File: src/rtl/sseg_scan_rx.sv
// Recovers the four digits of a multiplexed active-low 7-segment scan into a published frame.
// Latency: frame_valid SETTLE+1 cycles after the completing digit appears; no backpressure (pure observer).
module sseg_scan_rx #(
  parameter int SETTLE  = 4,
  parameter int TIMEOUT = 1000000
) (
  input  logic        clk,
  input  logic        rst_n,
  input  logic [3:0]  anout,
  input  logic [7:0]  sseg_out,
  output logic [15:0] digits,
  output logic [3:0]  blank,
  output logic [3:0]  bad,
  output logic [3:0]  dp,
  output logic        frame_valid,
  output logic        frame_changed,
  output logic        scan_err,
  output logic        stale
);
  localparam int              TW      = $clog2(TIMEOUT + 1);
  localparam logic [7:0]      SET_MAX = 8'(SETTLE);
  localparam logic [TW-1:0]   TO_MAX  = TW'(TIMEOUT);

  typedef struct packed {
    logic [15:0] digits;
    logic [3:0]  blank;
    logic [3:0]  bad;
    logic [3:0]  dp;
  } frame_t;

  localparam frame_t FRAME_RST = '{digits: 16'h0000, blank: 4'hF, bad: 4'h0, dp: 4'h0};

  logic [3:0]    an_q, an_prev;
  logic [7:0]    seg_q, seg_prev;
  logic          in_vld;
  logic [7:0]    stab_cnt, stab_nxt;
  logic [3:0]    mask, mask_nxt;
  frame_t        shadow, shadow_nxt, out_q;
  logic          fv_q, fc_q, se_q;
  logic [TW-1:0] to_cnt;

  logic [3:0] sel;
  logic       legal, idle, same, accept, publish, err;
  logic [6:0] seg_ah;
  logic [3:0] nib;
  logic       hit, is_blank;

  assign sel   = ~an_q;
  assign legal = (sel != 4'h0) && ((sel & (sel - 4'd1)) == 4'h0);
  assign idle  = (an_q == 4'hF);
  assign same  = ({an_q, seg_q} == {an_prev, seg_prev});

  always_comb begin
    seg_ah   = ~seg_q[6:0];
    nib      = 4'h0;
    hit      = 1'b1;
    is_blank = (seg_ah == 7'h00);
    case (seg_ah)
      7'h3F: nib = 4'h0;
      7'h06: nib = 4'h1;
      7'h5B: nib = 4'h2;
      7'h4F: nib = 4'h3;
      7'h66: nib = 4'h4;
      7'h6D: nib = 4'h5;
      7'h7D: nib = 4'h6;
      7'h07: nib = 4'h7;
      7'h7F: nib = 4'h8;
      7'h6F: nib = 4'h9;
      7'h77: nib = 4'hA;
      7'h7C: nib = 4'hB;
      7'h39: nib = 4'hC;
      7'h5E: nib = 4'hD;
      7'h79: nib = 4'hE;
      7'h71: nib = 4'hF;
      default: hit = 1'b0;
    endcase
  end

  always_comb begin
    stab_nxt   = stab_cnt;
    mask_nxt   = mask;
    shadow_nxt = shadow;
    accept     = 1'b0;
    publish    = 1'b0;
    err        = 1'b0;
    if (in_vld) begin
      if (legal) begin
        if (!same)
          stab_nxt = 8'd1;
        else if (stab_cnt != SET_MAX)
          stab_nxt = stab_cnt + 8'd1;
        // Only the transition into SET_MAX accepts, so a long dwell yields one acceptance.
        accept = same && (stab_cnt == SET_MAX - 8'd1);
      end else begin
        stab_nxt = 8'd0;
        if (!idle) begin
          err      = 1'b1;
          mask_nxt = 4'h0;
        end
      end
    end
    if (accept) begin
      for (int i = 0; i < 4; i++) begin
        if (sel[i]) begin
          shadow_nxt.digits[4*i +: 4] = nib;
          shadow_nxt.blank[i]         = is_blank;
          shadow_nxt.bad[i]           = !hit && !is_blank;
          shadow_nxt.dp[i]            = ~seg_q[7];
        end
      end
      mask_nxt = mask | sel;
      if (mask_nxt == 4'hF) begin
        publish  = 1'b1;
        mask_nxt = 4'h0;
      end
    end
  end

  always_ff @(posedge clk or negedge rst_n) begin
    if (!rst_n) begin
      an_q     <= 4'h0;
      seg_q    <= 8'h00;
      in_vld   <= 1'b0;
      an_prev  <= 4'h0;
      seg_prev <= 8'h00;
      stab_cnt <= 8'd0;
      mask     <= 4'h0;
      shadow   <= '0;
      out_q    <= FRAME_RST;
      fv_q     <= 1'b0;
      fc_q     <= 1'b0;
      se_q     <= 1'b0;
      to_cnt   <= '0;
    end else begin
      an_q     <= anout;
      seg_q    <= sseg_out;
      in_vld   <= 1'b1;
      if (in_vld) begin
        an_prev  <= an_q;
        seg_prev <= seg_q;
      end
      stab_cnt <= stab_nxt;
      mask     <= mask_nxt;
      shadow   <= shadow_nxt;
      fv_q     <= publish;
      fc_q     <= publish && (shadow_nxt != out_q);
      se_q     <= err;
      if (publish)
        out_q <= shadow_nxt;
      // Cleared one cycle after the pulse so stale drops the cycle after frame_valid.
      if (fv_q)
        to_cnt <= '0;
      else if (to_cnt != TO_MAX)
        to_cnt <= to_cnt + TW'(1);
    end
  end

  assign digits        = out_q.digits;
  assign blank         = out_q.blank;
  assign bad           = out_q.bad;
  assign dp            = out_q.dp;
  assign frame_valid   = fv_q;
  assign frame_changed = fc_q;
  assign scan_err      = se_q;
  assign stale         = (to_cnt == TO_MAX);

endmodule

File: config.mk
export PLATFORM = asap7
export DESIGN_NAME = sseg_scan_rx
export DESIGN_NICKNAME = d
export VERILOG_FILES = /design/src/rtl/sseg_scan_rx.sv
export SDC_FILE = /design/constraint.sdc
export NUM_CORES = 1
export LEC_CHECK = 0
export BUFFER_PORTS_ARGS = -buffer_cell BUFx2_ASAP7_75t_R
export CORE_MARGIN = 1.5
export CORE_UTILIZATION = 43
export CORNER = TC
export CTS_CLUSTER_DIAMETER = 25
export DETAILED_ROUTE_END_ITERATION = 8
export PLACE_DENSITY = 0.58
export SYNTH_ARGS = -nofsm -noshare
export SYNTH_HDL_FRONTEND = slang
export SYNTH_SLANG_ARGS = --single-unit
File: constraint.sdc
# times in ps, capacitances in fF
create_clock -name clk -period 560 [get_ports clk]
set_input_delay 0 -clock clk [delete_from_list [all_inputs] [get_ports clk]]
set_output_delay 0 -clock clk [all_outputs]
set_load 2 [all_outputs]
; After elaboration in Yosys (flattened, before gate mapping)
; Cells that the tools add are included.
[totals]
regBits = 116
latch_bits = 0
ram_bits = 0
rom_bits = 0
in_bits = 14
out_inout_bits = 32
wordCells = 104
n_memories = 0
[op_classes]
n_addsub = 3
multipliers = 0
div_mod_pow = 0
order_cmp = 0
n_eq_ne = 27
n_shift = 0
mux = 36
bitwise = 5
n_reduce_logical = 14
[ops]
columns = op, n
row1 = == test 7 bit (second input constant), 12
row2 = case mux 4 bit (15 select lines), 1
row3 = 2-to-1 mux 20 bit, 2
row4 = 2-to-1 mux 4 bit, 9
row5 = 2-to-1 mux 28 bit, 1
row6 = inequality test 28 bit, 1
row7 = 2-to-1 mux 8 bit, 3
row8 = adder 20 x 1 -> 20 bit (second input constant), 1
row9 = == test 20 bit (second input constant), 1
row10 = 2-to-1 mux 1 bit, 20
row11 = inequality test 20 bit (second input constant), 1
row12 = OR reduction 16 bit, 1
row13 = == test 7 x 3 -> 1 bit (second input constant), 2
row14 = == test 7 x 6 -> 1 bit (second input constant), 2
row15 = == test 12 bit, 1
row16 = adder 8 x 1 -> 8 bit (second input constant), 1
row17 = == test 4 bit (second input constant), 2
row18 = == test 8 x 2 -> 1 bit (second input constant), 1
row19 = inequality test 8 x 3 -> 1 bit (second input constant), 1
row20 = zero test 7 bit, 1
row21 = NOT 7 bit, 1
row22 = AND 4 bit, 1
row23 = logical AND 1 bit, 4
row24 = zero test 4 bit, 1
row25 = other kinds (11), 14

; Longest topological paths before layout
[logic_depth]
ltp_word = 10
mapped_depth = 13
depth_no_buf = 9

; Worst setup path after synthesis
; OpenSTA, ideal clock, no wires.
[synth_path]
kind = reg-to-reg
startpoint = register to_cnt[0]
endpoint = register to_cnt[18]
setup_ps = 20.8
arrival_time_ps = 427.3
required_ps = 539.2
setup_slack_ps = 111.9
path_stages_with_launch = 10
n_path_buf = 0
synth_period_minus_slack_ps = 448.1
path_cell_list = DFFASRHQNx1 OR5x1 OR3x1 OR4x1 OR4x1 OR3x1 OR2x2 OR3x1 NAND2x1 AND3x1
[synth_via]
elab_chain_cells = 3
word_cells_on_any_way = 5
classes_between = add/sub (1) / eq/ne (1) / mux (2) / reduce/logical (1)
[synth_lines]
columns = element, line
row1 = from (decl), 40  ; logic [TW-1:0] to_cnt;
row2 = from (signal assigned), 154  ; to_cnt <= to_cnt + TW'(1);
row3 = adder 20 x 1 -> 20 bit, 154
row4 = 2-to-1 mux 20 bit, 153  ; else if (to_cnt != TO_MAX)
row5 = 2-to-1 mux 20 bit, 151  ; if (fv_q)
; Several ways; a longest one is shown, not always the timed one. The select of a mux whose other input is x is not followed.
; A chain may end at the register's enable or synchronous reset.

==> impl_metrics.env <==
export IMPL_status="finished with violations"
export IMPL_violations="hold timing"
export IMPL_p_sw_w=0.0001338
export IMPL_dp_hpwl_um=1306
export IMPL_slew_viol_final=0
export IMPL_cp_end_kind="register"
export IMPL_place_ws_ps=82.81
export IMPL_postCtsSetupBuffers=0
export IMPL_die_x_um=17.49
export IMPL_holdCritPathClass="input port to async pin"
export IMPL_r2r_setup_slack_ps=77
export IMPL_core_um2=207.1
export IMPL_tightest_slew_ps=185.1
export IMPL_synth_cells=583
export IMPL_nets=826
export IMPL_wl_m3_um=932
export IMPL_die_h_um=17.49
export IMPL_crit_reg2reg_capture="frame_changed$_DFF_PN0_"
export IMPL_synth_cell_types=35
export IMPL_drtAntennaViolNets=0
export IMPL_power_density_nw_per_um2=4442
export IMPL_async_reset_ff_share_pct=100.0
export IMPL_grtUsageTotal_pct=7.601
export IMPL_min_period_over_period_pct=86.32
export IMPL_crit_fanout=11
export IMPL_via_per_inst=6.731
export IMPL_clockBufferDepth=2
export IMPL_crit_arrival_ps=558
export IMPL_grt_pass1_vias=5699
export IMPL_rsz0062_at_grt="no"
export IMPL_rows=53
export IMPL_power_w=0.0004918
export IMPL_syn_area_per_cell_um2=0.1548
export IMPL_drc=0
export IMPL_gp_congestion=0.5635
export IMPL_cts_sinks=116
export IMPL_start_kind="register"
export IMPL_fin_crit_ps=483.4
export IMPL_hold_viol_final=6
export IMPL_synth_comb_area_leader="simple AND/OR/NAND/NOR gates"
export IMPL_synth_xor_area_share_pct=8.611
export IMPL_relSlewSlack_pct=42.15
export IMPL_path_clk_slew_ps=14
export IMPL_wl_per_cell_um=1.999
export IMPL_worstReg2RegStart="an_q[2]$_DFF_PN0_"
export IMPL_leakagePower_nw=86.37
export IMPL_cts_max_level=4
export IMPL_cts_root_buf="BUFx4"
export IMPL_max_cap_viol_count=0
export IMPL_grt_pass1_wl_um=2991
export IMPL_layout_commonest_cell="BUFx2"
export IMPL_numPortBuffers=45
export IMPL_wirelength_um=1861
export IMPL_synth_fa_ha_area_share_pct=0.1454
export IMPL_synth_top_area_share_pct=48.72
export IMPL_drtPass1Iterations=4
export IMPL_drt_initial_drc_count=159
export IMPL_yosys_area_top_type="DFFASRHQNx1"
export IMPL_ys_ff_latch=116
export IMPL_critical_path_class="register to register"
export IMPL_clk_latency_ps=83
export IMPL_worstPathRequired_ps=635
export IMPL_io_pins=46
export IMPL_worst_slack_ps=76.59
export IMPL_drt_m2_wl_um=765
export IMPL_clock_fmax_mhz=2069
export IMPL_grt_max_degree=82
export IMPL_fin_setup_tns_ps=0
export IMPL_n_antenna_cell=0
export IMPL_rr_worst_depth=9
export IMPL_cts_tree="built"
export IMPL_n_fill_cell=1067
export IMPL_dieArea_um2=305.8
export IMPL_p_int_w=0.0003580
export IMPL_synth_simple_area_share_pct=19.82
export IMPL_syn2layout_area_growth_pct=22.68
export IMPL_regArea_um2=43.97
export IMPL_initial_core_util_pct=43.58
export IMPL_fin_skew_ps=5.146
export IMPL_combPwrFrac_pct=10.1
export IMPL_layout_common_cells="BUFx2 (118), TIEHIx1 (117), DFFASRHQNx1 (116)"
export IMPL_ys_seq_area_share_pct=48.72
export IMPL_cts_made_buffers=17
export IMPL_multiInputGateArea_um2=40.66
export IMPL_wl_m4_um=128
export IMPL_p_sw_share_pct=27.20
export IMPL_ys_warn_count=1
export IMPL_power_frac_clock_pct=57.7
export IMPL_vdd_drop_max_mv=1.718
export IMPL_synthTopCellsByArea="DFFASRHQNx1 (49%), OA21x2 (4.6%), XNOR2x2 (4.3%)"
export IMPL_setup_viol=0
export IMPL_grt_overflow=0
export IMPL_whs_ps=-1.735
export IMPL_drive_above_1_share_pct=35.76
export IMPL_synth_area_um2=90.25
export IMPL_pwr_share_seq_pct=32.2
export IMPL_synth_flop_cell="DFFASRHQNx1"
export IMPL_synth_compound_area_share_pct=16.48
export IMPL_num_vias=6267
power by group through the flow:
stage	Clock, W	Sequential, W	Combinational, W
5_1_grt	0.000295	0.000158	0.0000529
6_report	0.000284	0.000158	0.0000498
4_1_cts	0.000287	0.000158	0.0000495
2_1_floorplan	0	0.000161	0.0000323
3_5_place_dp	0	0.000162	0.0000414
3_3_place_gp	0	0.000162	0.0000413
critical path: stages (launching register included):
cell         delay (ps)
DFFASRHQNx1          79
INVx1                39
OR4x1                50
NAND3x1              46
AND4x1               77
AOI21x1              32
XNOR2x2              32
OR5x1                46
OR4x1                45
OA31x2               26
metal layers:
metal	vias up	part of all wire (%)	GRT usage, %
M1	2320	-	-
M2	3613	41	18.40
M3	291	50	15.08
M4	43	6.9	2.041
M5	0	1.8	1.602
M6	0	0	0
M7	-	0	0
sequential cells by signal, indices dropped and copies added (netlist names):
signal	flops
an_prev	4
an_q	4
bad	4
blank	4
digits	16
dp	4
frame_changed	1
frame_valid	1
in_vld	1
mask	4
scan_err	1
seg_prev	8
seg_q	8
shadow	28
stab_cnt	8
to_cnt	20
synthesized netlist by cell type, types with 3 or more instances:
master,instances
OR4x1,18
AND4x1,15
DFFASRHQNx1,116
AOI21x1,21
OR5x1,5
XOR2x2,19
AND5x1,5
OA21x2,41
NOR3x1,5
INVx1,60
BUFx2,28
NAND3x1,3
AO32x1,7
AND2x2,27
AO21x1,38
OR2x2,9
XNOR2x1,5
OAI21x1,8
XNOR2x2,24
BUFx3,6
NAND2x1,32
AND3x1,42
OR3x1,13
OA31x2,8
NOR2x1,15
what timing repair did:
item,CTS,global route
hold buffers,70,1
endpoints found under the hold margin,47,1
resized for setup,0,0
endpoints found under the setup margin,0,0
how the worst max path moves through the flow:
| stage | startpoint | end | cells past startpoint |
|---|---|---|---|
| 2_1_floorplan | to_cnt[0]$_DFFE_PN0P_ | to_cnt[18]$_DFFE_PN0P_ | 9 |
| 5_1_grt | an_q[2]$_DFF_PN0_ | frame_changed$_DFF_PN0_ | 9 |
| 3_3_place_gp | an_q[2]$_DFF_PN0_ | frame_changed$_DFF_PN0_ | 9 |
| 6_report | an_q[2]$_DFF_PN0_ | frame_changed$_DFF_PN0_ | 9 |
| 4_1_cts | an_q[2]$_DFF_PN0_ | frame_changed$_DFF_PN0_ | 9 |
| 3_5_place_dp | an_q[2]$_DFF_PN0_ | frame_changed$_DFF_PN0_ | 9 |
area by class of cell:
type                    instances  area share [%]
flip-flops and latches        116           39.72
multi-input cells             369           36.73
repair buffers                131           8.941
tie cells                     117           4.622
clock buffers                  27           4.477
well taps                     106           2.792
inverters                      60           2.370
clock inverters                 5          0.3555
metrics by stage:
stage | instance area (um^2) | util (%) | std cells
5_1_grt | 110.7 | 53.46 | 931
6_report | 110.7 | 53.46 | 931
2_1_floorplan | 95.32 | - | 699
3_3_place_gp | 100.2 | 48.38 | 828
4_1_cts | 110.6 | 53.43 | 930
3_5_place_dp | 100.2 | 48.38 | 828
cell families after synthesis:
| family | Yosys count |
|---|---|
| other | 1 |
| buffers and inverters | 97 |
| AO/OA/AOI/OAI | 131 |
| AND/OR/NAND/NOR | 189 |
| adder cells (fa/ha/maj) | 1 |
| flip-flops | 116 |
| XOR/XNOR | 48 |
(Power assumes the default switching activity.)
